`src/rtl/ln_stat_ctrl.sv`:
```
// LayerNorm statistics sequencer: accumulates sum / sum-of-squares over one
// N-sample vector, hands E[x] and E[x^2] to preprocess, and holds the result for downstream.
module ln_stat_ctrl #(
    parameter int unsigned DATA_W = 8,
    parameter int unsigned LOG2_N = 6
) (
    input  logic                     i_clk,
    input  logic                     i_rstn,
    input  logic                     i_start,
    output logic                     o_busy,
    input  logic                     i_x_valid,
    input  logic signed [DATA_W-1:0] i_x,
    output logic                     o_x_ready,
    output logic                     o_pre_valid,
    output logic [21:0]              o_Ex,
    output logic [31:0]              o_Ex2,
    input  logic                     i_pre_done,
    input  logic [21:0]              i_mean,
    input  logic [7:0]               i_std,
    output logic                     o_stat_valid,
    input  logic                     i_stat_ready,
    output logic [21:0]              o_mean,
    output logic [7:0]               o_std,
    output logic                     o_err
);

    localparam int unsigned N     = 1 << LOG2_N;
    localparam int unsigned SUM_W = DATA_W + LOG2_N;
    localparam int unsigned SQ_W  = 2 * DATA_W + LOG2_N;
    localparam int unsigned CNT_W = LOG2_N + 1;
    localparam int unsigned MUL_W = 2 * DATA_W;

    typedef enum logic [1:0] {
        IDLE  = 2'd0,
        ACCUM = 2'd1,
        PRE   = 2'd2,
        OUT   = 2'd3
    } state_e;

    state_e                   state_q, state_d;
    logic signed [SUM_W-1:0]  sum_q, sum_d;
    logic [SQ_W-1:0]          sumsq_q, sumsq_d;
    logic [CNT_W-1:0]         count_q, count_d;
    logic [21:0]              mean_q, mean_d;
    logic [7:0]               std_q, std_d;
    logic                     err_q, err_d;

    logic signed [MUL_W-1:0]  x_sq;
    logic signed [SUM_W-1:0]  ex_s;

    // State and datapath registers
    always_ff @(posedge i_clk) begin
        if (!i_rstn) begin
            state_q <= IDLE;
            sum_q   <= '0;
            sumsq_q <= '0;
            count_q <= '0;
            mean_q  <= '0;
            std_q   <= '0;
            err_q   <= 1'b0;
        end else begin
            state_q <= state_d;
            sum_q   <= sum_d;
            sumsq_q <= sumsq_d;
            count_q <= count_d;
            mean_q  <= mean_d;
            std_q   <= std_d;
            err_q   <= err_d;
        end
    end

    // Next-state and register update
    always_comb begin
        state_d = state_q;
        sum_d   = sum_q;
        sumsq_d = sumsq_q;
        count_d = count_q;
        mean_d  = mean_q;
        std_d   = std_q;
        err_d   = err_q;
        x_sq    = i_x * i_x;

        case (state_q)
            IDLE: begin
                if (i_start) begin
                    sum_d   = '0;
                    sumsq_d = '0;
                    count_d = '0;
                    state_d = ACCUM;
                end
            end
            ACCUM: begin
                if (i_x_valid) begin
                    sum_d   = sum_q + SUM_W'(i_x);
                    sumsq_d = sumsq_q + SQ_W'($unsigned(x_sq));
                    count_d = count_q + CNT_W'(1);
                    if (count_q == CNT_W'(N - 1)) begin
                        state_d = PRE;
                    end
                end
            end
            // Preprocess is combinational, so its answer is valid on this same edge
            PRE: begin
                mean_d  = i_mean;
                std_d   = i_std;
                err_d   = ~i_pre_done;
                state_d = OUT;
            end
            OUT: begin
                if (i_stat_ready) begin
                    state_d = IDLE;
                end
            end
            default: state_d = IDLE;
        endcase
    end

    // Outputs decoded from registered state and accumulators
    always_comb begin
        ex_s         = sum_q >>> LOG2_N;
        o_Ex         = 22'(ex_s);
        o_Ex2        = 32'(sumsq_q >> LOG2_N);
        o_busy       = (state_q != IDLE);
        o_x_ready    = (state_q == ACCUM);
        o_pre_valid  = (state_q == PRE);
        o_stat_valid = (state_q == OUT);
        o_mean       = mean_q;
        o_std        = std_q;
        o_err        = err_q;
    end

endmodule

```
`config.mk`:
```
export PLATFORM = asap7
export DESIGN_NAME = ln_stat_ctrl
export DESIGN_NICKNAME = d
export VERILOG_FILES = /design/src/rtl/ln_stat_ctrl.sv
export SDC_FILE = /design/constraint.sdc
export NUM_CORES = 1
export LEC_CHECK = 0
export BUFFER_PORTS_ARGS = -buffer_cell BUFx2_ASAP7_75t_R
export CAP_MARGIN = 0
export CORE_AREA = 1 1 16.1 16.3
export CORNER = BC
export CTS_CLUSTER_SIZE = 12
export DETAILED_ROUTE_END_ITERATION = 12
export DIE_AREA = 0 0 17.1 17.3
export PLACE_DENSITY_LB_ADDON = 0.15
export SYNTH_ARGS = -nofsm -noshare
export SYNTH_HDL_FRONTEND = slang
export SYNTH_SLANG_ARGS = --single-unit
```
`constraint.sdc`:
```
# times in ps, capacitances in fF
create_clock -name i_clk -period 740 [get_ports i_clk]
set_input_delay 148 -clock i_clk [delete_from_list [all_inputs] [get_ports i_clk]]
set_output_delay 148 -clock i_clk [all_outputs]
set_load 1 [all_outputs]
```
Word-level counts from Yosys, hierarchy flattened
Index checks and enable logic that the tools add are counted.
{ "classes": {"mul": 1, "n_eq_ne": 8, "add_sub_neg": 3, "bitwise_logic": 1, "muxes": 14, "n_reduce_logical": 5} }
{ "ops": {"columns": ["cell", "n"], "rows": [
  ["2-to-1 mux 22 bit", 2],
  ["case mux 22 bit (2 select lines)", 1],
  ["2-to-1 mux 14 bit", 2],
  ["case mux 14 bit (2 select lines)", 1],
  ["adder 22 x 16 -> 22 bit", 1],
  ["multiplier 8 x 8 -> 16 bit", 1],
  ["adder 14 x 8 -> 14 bit", 1],
  ["2-to-1 mux 7 bit", 2],
  ["case mux 7 bit (2 select lines)", 1],
  ["2-to-1 mux 2 bit", 4],
  ["case mux 2 bit (4 select lines)", 1],
  ["adder 7 x 1 -> 7 bit (second input constant)", 1],
  ["equality test 7 x 6 -> 1 bit (second input constant)", 1],
  ["equality test 2 bit (second input constant)", 2],
  ["!= test 2 x 1 -> 1 bit (second input constant)", 2],
  ["!= test 2 bit (second input constant)", 2],
  ["AND reduction 4 bit", 1],
  ["nonzero test 2 bit", 2],
  ["AND reduction 3 bit", 1],
  ["equality test 2 x 1 -> 1 bit (second input constant)", 1],
  ["logical NOT 2 bit", 1],
  ["inverter 1 bit", 1]
]} }
{ "totals": {"ff_bits": 76, "input_bits": 44, "out_inout_bits": 89, "word_cells": 39} }

Logic depth before layout (Yosys ltp)
Gate-level depths: netlist (run 1).
{ "depth": {"depth_word": 4, "depth_mapped": 22, "depth_no_buf": 21} }

Worst setup path before layout (run 1)
No wires, ideal clock.
{ "synth_path": {"path_type": "in2reg", "from": "in i_x[7]", "to": "reg sumsq_q[16]", "stages": 22, "required_time_ps": 724.9, "path_slack_ps": -0.7, "arrival_ps": 725.6, "n_path_buf": 3, "setup_time_ps": 15.1, "path_cell_list": "BUFx4f -> BUFx2 -> BUFx2 -> AND2x2 -> FAx1 -> INVx1 -> FAx1 -> INVx1 -> FAx1 -> INVx1 -> FAx1 -> INVx1 -> FAx1 -> OA211x2 -> AO21x1 -> INVx1 -> OA31x2 -> AO221x1 -> AO221x2 -> AO21x2 -> AND5x1 -> OA31x2"} }
{ "synth_between": {"elab_chain_cells": 4} }
{ "synth_rtl": {"columns": ["item", "line", "text"], "rows": [
  ["from (decl)", "12", "input logic signed [DATA_W-1:0] i_x,"],
  ["multiplier 8 x 8 -> 16 bit", "81", "x_sq = i_x * i_x;"],
  ["adder 22 x 16 -> 22 bit", "95", "sumsq_d = sumsq_q + SQ_W'($unsigned(x_sq));"],
  ["2-to-1 mux 22 bit", "93", "if (i_x_valid) begin"],
  ["case mux 22 bit (2 select lines)", "83", "case (state_q)"],
  ["to (signal assigned)", "64", "sumsq_q <= sumsq_d;"],
  ["to (decl)", "42", "logic [SQ_W-1:0] sumsq_q, sumsq_d;"]
]} }
No other way between the ends. The select of a mux whose other input is x is not followed.
A chain may end at the register's enable or synchronous reset.

Worst setup path after layout (run 1)
{ "layout_path": {"from": "in i_x[1]", "to": "reg sumsq_q[16]"} }
Same word-level chain as after synthesis.

==> results.py, run 1 <==
metrics = {
    "run_status": {
        "status": "complete, no violations",
    },
    "sta": {
        "finalMaxSlewViolations": 0,
        "setup_violations": 0,
        "setup_tns_ps": 0,
        "worstMarginPinSlew_ps": 191,
        "rsz0062_at_grt": "false",
        "fin_crit_ps": 654,
        "hold_viol_final": 0,
        "max_slew_margin_pct": 40.4,
        "finalClockSkew_ps": 3.29,
        "postLayoutSetupSlackWorst_ps": 86.2,
        "fmax_ghz": 1.53,
        "period_share_pct": 88.3,
    },
    "logic_synthesis": {
        "avgSynthCellArea_sq_um": 0.117,
        "async_flop_share_pct": 0,
        "ys_seq_area_share_pct": 24.7,
        "synth_cell_types": 45,
        "synthCells": 767,
        "synth_area_leader_cell": "DFFHQNx1",
        "yosysMostFrequentCell": "INVx1",
        "yosysWarnings": 1,
        "yosysTopAreaCellShare_pct": 24.7,
        "synthTopCellsByCount": "117 x INVx1, 96 x BUFx2, 76 x DFFHQNx1",
        "synth_seq_cells": 76,
        "synth.area.top_cells": "DFFHQNx1 25%, FAx1 8.0%, BUFx2 7.8%",
        "netlist_area_sq_um": 89.7,
        "synth_flop_cell": "DFFHQNx1",
    },
    "critical_path": {
        "path_max_fanout": 17,
        "worstSetupPathType": "input pin to flop",
        "critPathLaunchType": "input pin",
        "arrival_ps": 694,
        "endpoint_kind": "flop",
        "worstPathRequired_ps": 780,
    },
    "clock_tree": {
        "clock_latency_ps": 49,
        "cts_num_sinks": 76,
        "cts_setup_buffers": 0,
        "cts-root-buf": "BUFx4",
        "cts_resized": 0,
        "cts_max_level": 3,
        "cts_buffers": 9,
        "postCtsHoldBufs": 0,
        "path_clk_slew_ps": 18,
        "tritoncts": "done",
        "cts.path.max_buffers": 2,
    },
    "drt": {
        "wl_per_cell_microns": 2.05,
        "ant_nets": 0,
        "vias": 6364,
        "wirelength_microns": 1910,
        "drc": 0,
        "drt_iter0_drc": 167,
        "dr.pass1.iters": 4,
        "drt-vias-per-instance": 6.85,
    },
    "final_layout": {
        "drive_above_1_share_pct": 43.3,
        "diodes": 0,
        "fill_cells": 1167,
        "instances_no_fill": 929,
        "syn2layout_area_growth_pct": 8.01,
        "nets": 892,
    },
    "floorplan": {
        "start_util_pct": 39.4,
        "row_count": 56,
        "core_area_sq_um": 228,
        "fp.dieArea_sq_um": 296,
        "chipHeight_microns": 17.3,
        "dieWidth_microns": 17.1,
        "pin_count": 133,
    },
    "global_route": {
        "grt_overflow": 0,
        "grt_max_degree": 67,
        "grt_pass1_wl_microns": 3070,
        "grt_pass1_vias": 6125,
        "grtUsageTotal_pct": 7.89,
    },
    "power": {
        "leakagePower_nw": 65.8,
        "peakVddDrop_v": 0.00223,
        "p_per_area_nw_per_um2": 7300,
        "finalPower_w": 0.000707,
    },
    "flow_run": {
        "drv_cap": 0,
    },
    "placement": {
        "io_buffers": 116,
        "dp.cells": 914,
        "gp_congestion": 0.554,
        "pre_cts_ws_ps": 29.1,
        "dp_hpwl_microns": 1470,
    },
    "min_path": {
        "hold_path_class": "flop to flop",
    },
}
[stage by stage]
step	instance area [sq um]	util (%)	hold slack (ps)
floorplan	90.4	-	44.2
global placement	95.0	41.7	45.4
detailed placement	95.0	41.7	46.2
CTS	96.9	42.5	46.6
global route	96.9	42.5	49.7
finish	96.9	42.5	46.8
[layer usage]
metal  vias up  wire length (microns)  GRT usage (%)
M7           -                      0              0
M6           0                      0              0
M5           0                     57           2.03
M4          64                    131           2.60
M3         303                    960           16.4
M2        3514                    758           17.3
M1        2483                      -              -
[state kept, by name (all words and copies together), names as in the netlist]
name,flops
state_q,2
sum_q,14
o_err,1
count_q,7
sumsq_q,22
o_mean,22
o_std,8
[kinds of logic after synthesis]
group,Yosys count,share of synthesized area (%)
buffers and inverters,221,14.4
and+or+nand+nor,175,17.5
xor gates and xnor gates,46,8.25
adders and majority gates,53,10.6
AOI/OAI and AO/OA,195,24.5
DFF,76,24.7
other,1,0.0487
[final cells by class]
cell class / count / area (sq um) / share of cell area (%)
clock buffers: 11 / 1.39 / 1.43
inverters: 119 / 5.23 / 5.40
repair buffers: 122 / 8.98 / 9.27
flip-flops and latches: 76 / 22.2 / 22.9
well taps: 112 / 3.27 / 3.37
multi-input cells: 469 / 54.6 / 56.4
clock inverters: 4 / 0.569 / 0.587
tie cells: 16 / 0.700 / 0.722
[critical path, cell delays in order]
cell and delay [ps]:
BUFx2 27, INVx1 30, AND2x2 27, FAx1 36, INVx1 13, FAx1 30, INVx1 13, FAx1 31
INVx1 14, FAx1 51, INVx1 15, FAx1 46, OA211x2 29, AO21x1 16, INVx1 6, OA31x2 22
AO221x1 26, AO221x2 29, AO21x2 24, AND5x1 32, OA31x2 22
[worst paths after layout]
check | from | endpoint | slack [ps] | cells after the start
setup / recovery | i_x[1] | sumsq_q[16] | 86 | 21
hold / removal | count_q[5] | count_q[5] | 47 | 2
setup reg to reg | state_q[0] | sum_q[13] | 295 | 7
hold reg to reg | count_q[5] | count_q[5] | 47 | 2
[power by group]
| group | leakage, nW | internal (W) | switching [W] | total, W |
|---|---|---|---|---|
| Clock | 1.41 | 0.0000510 | 0.0000599 | 0.000111 |
| Combinational | 51.9 | 0.000216 | 0.000207 | 0.000423 |
| Sequential | 12.5 | 0.000163 | 0.0000101 | 0.000173 |
[layout by cell type (no fill, tap or decap), types with 10 or more instances in the layout]
cell	n
AND2x2	46
AND3x1	35
AO21x1	53
BUFx2	116
DFFHQNx1	76
FAx1	35
INVx1	117
MAJx2	18
NAND2x1	30
NOR2x1	22
OA211x2	43
OA21x2	45
OAI21x1	10
OR3x1	16
TIELOx1	16
XNOR2x2	29
XOR2x2	15
Power figures use the tool's default switching activity.
==> run 2, diff against run 1 <==
Clock period 740 ps to 785 ps, I/O delays scaled along.
==> run 2 against run 1 <==
Net effect:
- sequential power is 6% lower
- clock skew is 0.13 ps higher
- register-to-register slack better by 47 ps
- utilization is 0.17 points higher
- combinational power is 6.4% lower
- first-iteration DRC count is 23% higher
- critical path depth is 1 lower
- power is 4.9% lower
- non-clock buffer count is 1 higher
- setup slack better by 7.4 ps
- global-route usage hardly changed
- clock power hardly changed
- critical endpoint unchanged
- highest routed layer unchanged
==> results.py, run 2 (synthesized netlist as in run 1, its figures left out) <==
metrics = {
    "run_status": {
        "status": "complete, no violations",
    },
    "global_route": {
        "use_m2_pct": 18.4,
        "top_usage_layer": "M2",
        "grt_pass1_wl_microns": 3080,
        "grt_pass1_vias": 6161,
        "grtUsagem3_pct": 15.9,
        "grt_max_degree": 67,
        "grt_overflow": 0,
        "grtUsageTotal_pct": 7.91,
        "use_m4_pct": 2.12,
    },
    "floorplan": {
        "row_count": 56,
        "chipHeight_microns": 17.3,
        "start_util_pct": 39.4,
        "pin_count": 133,
        "fp.dieArea_sq_um": 296,
        "dieWidth_microns": 17.1,
        "core_area_sq_um": 228,
    },
    "critical_path": {
        "r2r-start": "state_q[0]",
        "worstSetupPathType": "input pin to flop",
        "crit_end": "sumsq_q[16]",
        "path_max_fanout": 12,
        "endpoint_kind": "flop",
        "r2r.worst_path.cells": 7,
        "reg2reg_slack_ps": 342,
        "slowest_stage": "FAx1",
        "worstPathRequired_ps": 825,
        "r2r_end": "sum_q[13]",
        "crit_path_cell_trace": "BUFx2, AND2x2, FAx1, INVx1, FAx1, INVx1, FAx1, INVx1, FAx1, INVx1, FAx1, OA211x2, AO21x1, INVx1, OA31x2, AO221x1, AO221x2, AO21x2, AND5x1, OA31x2",
        "crit_path_start": "i_x[6]",
        "slowest_delay_ps": 86,
        "critPathLaunchType": "input pin",
        "arrival_ps": 731,
    },
    "final_layout": {
        "fill_cells": 1157,
        "diodes": 0,
        "layout_commonest_cell": "INVx1",
        "regArea_sq_um": 22.2,
        "drive_above_1_share_pct": 43.5,
        "final_cell_area_sq_um": 97.3,
        "nets": 893,
        "multi_input_area_sq_um": 54.6,
        "final_cell_mix": "117 x INVx1, 116 x BUFx2, 76 x DFFHQNx1",
        "syn2layout_area_growth_pct": 8.43,
    },
    "sta": {
        "max_slew_margin_pct": 38.7,
        "hold_slack_ps": 46.5,
        "finalMaxSlewViolations": 0,
        "hold_viol_final": 0,
        "finalClockSkew_ps": 3.42,
        "setup_tns_ps": 0,
        "fin_crit_ps": 691,
        "worstMarginPinSlew_ps": 196,
        "setup_violations": 0,
        "rsz0062_at_grt": "false",
        "fmax_ghz": 1.45,
        "period_share_pct": 88.1,
    },
    "clock_tree": {
        "postCtsHoldBufs": 0,
        "cts_resized": 0,
        "cts_buffers": 9,
        "tritoncts": "done",
        "clock_latency_ps": 49,
        "cts_num_sinks": 76,
        "cts.path.max_buffers": 2,
        "path_clk_slew_ps": 21,
        "cts_setup_buffers": 0,
        "cts-root-buf": "BUFx4",
        "cts_max_level": 3,
    },
    "drt": {
        "dr_wl_m4_microns": 137,
        "vias": 6407,
        "wl_per_cell_microns": 2.07,
        "dr.pass1.iters": 2,
        "drt-vias-per-instance": 6.88,
        "ant_nets": 0,
        "m3_wirelength_microns": 943,
        "wirelength_microns": 1930,
        "drt_iter0_drc": 205,
        "wl_m2_microns": 781,
        "drc": 0,
    },
    "flow_run": {
        "drv_cap": 0,
    },
    "power": {
        "peakVddDrop_v": 0.00225,
        "p_per_area_nw_per_um2": 6910,
        "leakagePower_nw": 66.1,
    },
    "placement": {
        "io_buffers": 116,
        "dp_hpwl_microns": 1480,
        "dpl_cell_area_sq_um": 95.1,
        "gp_congestion": 0.525,
    },
    "min_path": {
        "hold_path_class": "flop to flop",
    },
}
run 2: cell count changes in the layout (fill, tap and decap cells not counted), sizes merged:
| cell | change |
|---|---|
| INV | +2 |
run 2: critical path, delay by kind of cell:
family	cells	cell delay [ps]
AO/OA/AOI/OAI	7	182
adder cells (fa/ha/maj)	5	238
buffers and inverters	6	90
AND/OR/NAND/NOR	2	59
run 2: final cells by class:
type | instances | share of cell area [%]
sequential | 76 | 22.8
tap | 112 | 3.36
multi-input combinational | 469 | 56.1
timing repair buffer | 123 | 9.38
clock inverter | 6 | 0.854
tie | 16 | 0.719
clock buffer | 10 | 1.39
inverter | 119 | 5.38
run 2: layer usage:
layer,part of all wire [%],vias to the layer above
M3,49,348
M1,-,2488
M6,0,0
M5,3.2,0
M7,0,-
M4,7.1,67
M2,41,3504
run 2: metrics by stage:
| stage | std cells | setup WS (ps) | utilization (%) | total power, W |
|---|---|---|---|---|
| final | 931 | 93.7 | 42.7 | 0.000672 |
| after global routing | 931 | 72.0 | 42.7 | 0.000697 |
| after CTS | 931 | 94.2 | 42.7 | 0.000677 |
| after detailed placement | 915 | 36.3 | 41.7 | 0.000566 |
| after global placement | 915 | 43.9 | 41.7 | 0.000564 |
| after floorplan | 782 | 35.3 | - | 0.000534 |
run 2: worst min path at each step:
stage	start	endpoint	slack (ps)	cells past startpoint
2_1_floorplan	count_q[5]	count_q[5]	44	2
3_3_place_gp	count_q[5]	count_q[5]	46	2
3_5_place_dp	count_q[5]	count_q[5]	46	2
4_1_cts	count_q[5]	count_q[5]	47	2
5_1_grt	count_q[5]	count_q[5]	48	2
6_report	count_q[5]	count_q[5]	47	2
run 2: power breakdown:
group	switching [W]	internal, W
Clock	0.0000627	0.0000507
Sequential	0.00000956	0.000153
Combinational	0.000196	0.000200
==> run 3, diff against run 2 <==
Settings changed: CORE_AREA 1 1 16.1 16.3 to 1 1 18.4 18.6, CTS_CLUSTER_SIZE 12 to 40, DIE_AREA 0 0 17.1 17.3 to 0 0 19.4 19.6.
==> run 3 against run 2 <==
Net effect:
- first-iteration DRC count shrank 17%
- highest routed layer unchanged
- setup slack lost 0.20 ps
- power grew 2.1%
==> results.py, run 3 (synthesized netlist as in run 1, its figures left out) <==
metrics = {
    "min_path": {
        "hold_path_class": "flop to flop",
        "whs_endpoint": "count_q[5]",
        "hold_start": "count_q[5]",
        "min_path_cells": 2,
    },
    "final_layout": {
        "final_cell_mix": "117 x INVx1, 116 x BUFx2, 76 x DFFHQNx1",
        "utilization_pct": 32.7,
        "drive_above_1_share_pct": 43.7,
        "diodes": 0,
        "syn2layout_area_growth_pct": 9.33,
        "nets": 896,
        "instances_no_fill": 950,
        "layout_commonest_cell": "INVx1",
    },
    "floorplan": {
        "row_count": 64,
        "start_util_pct": 30.0,
        "chipHeight_microns": 19.6,
        "dieWidth_microns": 19.4,
        "core_area_sq_um": 300,
        "fp.dieArea_sq_um": 380,
        "pin_count": 133,
    },
    "global_route": {
        "grt_overflow": 0,
        "grt_pass1_vias": 5863,
        "grt_max_degree": 67,
        "grtUsageTotal_pct": 6.47,
        "grt_pass1_wl_microns": 3170,
    },
    "clock_tree": {
        "path_clk_slew_ps": 19,
        "cts_num_sinks": 76,
        "cts-root-buf": "BUFx4",
        "cts.path.max_buffers": 2,
        "cts_setup_buffers": 0,
        "cts_max_level": 3,
        "tritoncts": "done",
        "clock_latency_ps": 49,
        "cts_buffers": 9,
        "postCtsHoldBufs": 0,
        "cts_resized": 0,
    },
    "power": {
        "p_per_area_nw_per_um2": 7000,
        "peakVddDrop_v": 0.00181,
        "leakagePower_nw": 66.7,
    },
    "sta": {
        "worstMarginPinSlew_ps": 189,
        "fin_crit_ps": 692,
        "hold_slack_ps": 45.3,
        "period_share_pct": 88.1,
        "rsz0062_at_grt": "false",
        "setup_tns_ps": 0,
        "finalClockSkew_ps": 3.33,
        "hold_viol_final": 0,
        "max_slew_margin_pct": 41.1,
        "finalMaxSlewViolations": 0,
        "fmax_ghz": 1.45,
        "setup_violations": 0,
    },
    "critical_path": {
        "r2r-start": "state_q[0]",
        "arrival_ps": 732,
        "critPathLaunchType": "input pin",
        "path_max_fanout": 13,
        "endpoint_kind": "flop",
        "r2r.worst_path.cells": 8,
        "reg2reg_slack_ps": 402,
        "worstPathRequired_ps": 825,
        "worstSetupPathType": "input pin to flop",
        "r2r_end": "sumsq_q[1]",
    },
    "drt": {
        "ant_nets": 0,
        "drc": 0,
        "drt_iter0_drc": 171,
        "drt-vias-per-instance": 6.70,
        "vias": 6367,
        "dr.pass1.iters": 4,
        "wl_per_cell_microns": 2.13,
        "wirelength_microns": 2030,
    },
    "placement": {
        "gp_congestion": 0.526,
        "dp_hpwl_microns": 1540,
        "dp.cells": 934,
        "io_buffers": 116,
    },
    "run_status": {
        "status": "complete, no violations",
    },
    "flow_run": {
        "drv_cap": 0,
    },
}
## run 3: per-stage QoR
step | total power, W | setup WS [ps] | instance area, sq um
3_5_place_dp | 0.000566 | 35.8 | 95.8
3_3_place_gp | 0.000567 | 39.2 | 95.8
5_1_grt | 0.000715 | 74.9 | 98.1
6_report | 0.000686 | 93.5 | 98.1
4_1_cts | 0.000693 | 92.4 | 98.1
2_1_floorplan | 0.000534 | 35.3 | 90.4
## run 3: power breakdown
part	switching (W)	internal [W]	leakage, nW
sequential	0.00000761	0.000153	12.5
clock	0.0000613	0.0000683	2.01
combinational	0.000196	0.000200	52.2
total	0.000265	0.000422	66.7
## run 3: critical path, stage by stage
cell and delay (ps):
BUFx2 26, AND2x2 28, FAx1 36, INVx1 13, FAx1 29, INVx1 13, FAx1 28, INVx1 14
FAx1 56, INVx1 19, FAx1 86, OA211x2 43, AO21x1 16, INVx1 6, OA31x2 22, AO221x1 25
AO221x2 29, AO21x2 24, AND5x1 32, OA31x2 23
## run 3: final cells by class
cell class	instances	area (sq um)
Clock buffer	12	1.91
Clock inverter	4	0.408
Fill cell	1434	201
Inverter	119	5.23
Multi-Input combinational cell	469	54.6
Sequential cell	76	22.2
Tap cell	128	3.73
Tie cell	16	0.700
Timing Repair Buffer	126	9.33
## run 3: layer usage
metal  routed length (microns)  track usage [%]  vias to the layer above
M1                           -                -                     2493
M2                         937             16.4                     3537
M3                         918             11.9                      278
M4                         125             2.01                       59
M5                          44             1.21                        0
M6                           0                0                        0
M7                           0                0                        -
## run 3: how the worst max path moves through the flow
stage	from	endpoint	cells past startpoint
finish	i_x[3]	sumsq_q[16]	20
global route	i_x[3]	sumsq_q[16]	20
CTS	i_x[3]	sumsq_q[16]	20
detailed placement	i_x[3]	sumsq_q[16]	20
global placement	i_x[3]	sumsq_q[16]	20
floorplan	i_x[7]	sumsq_q[16]	22
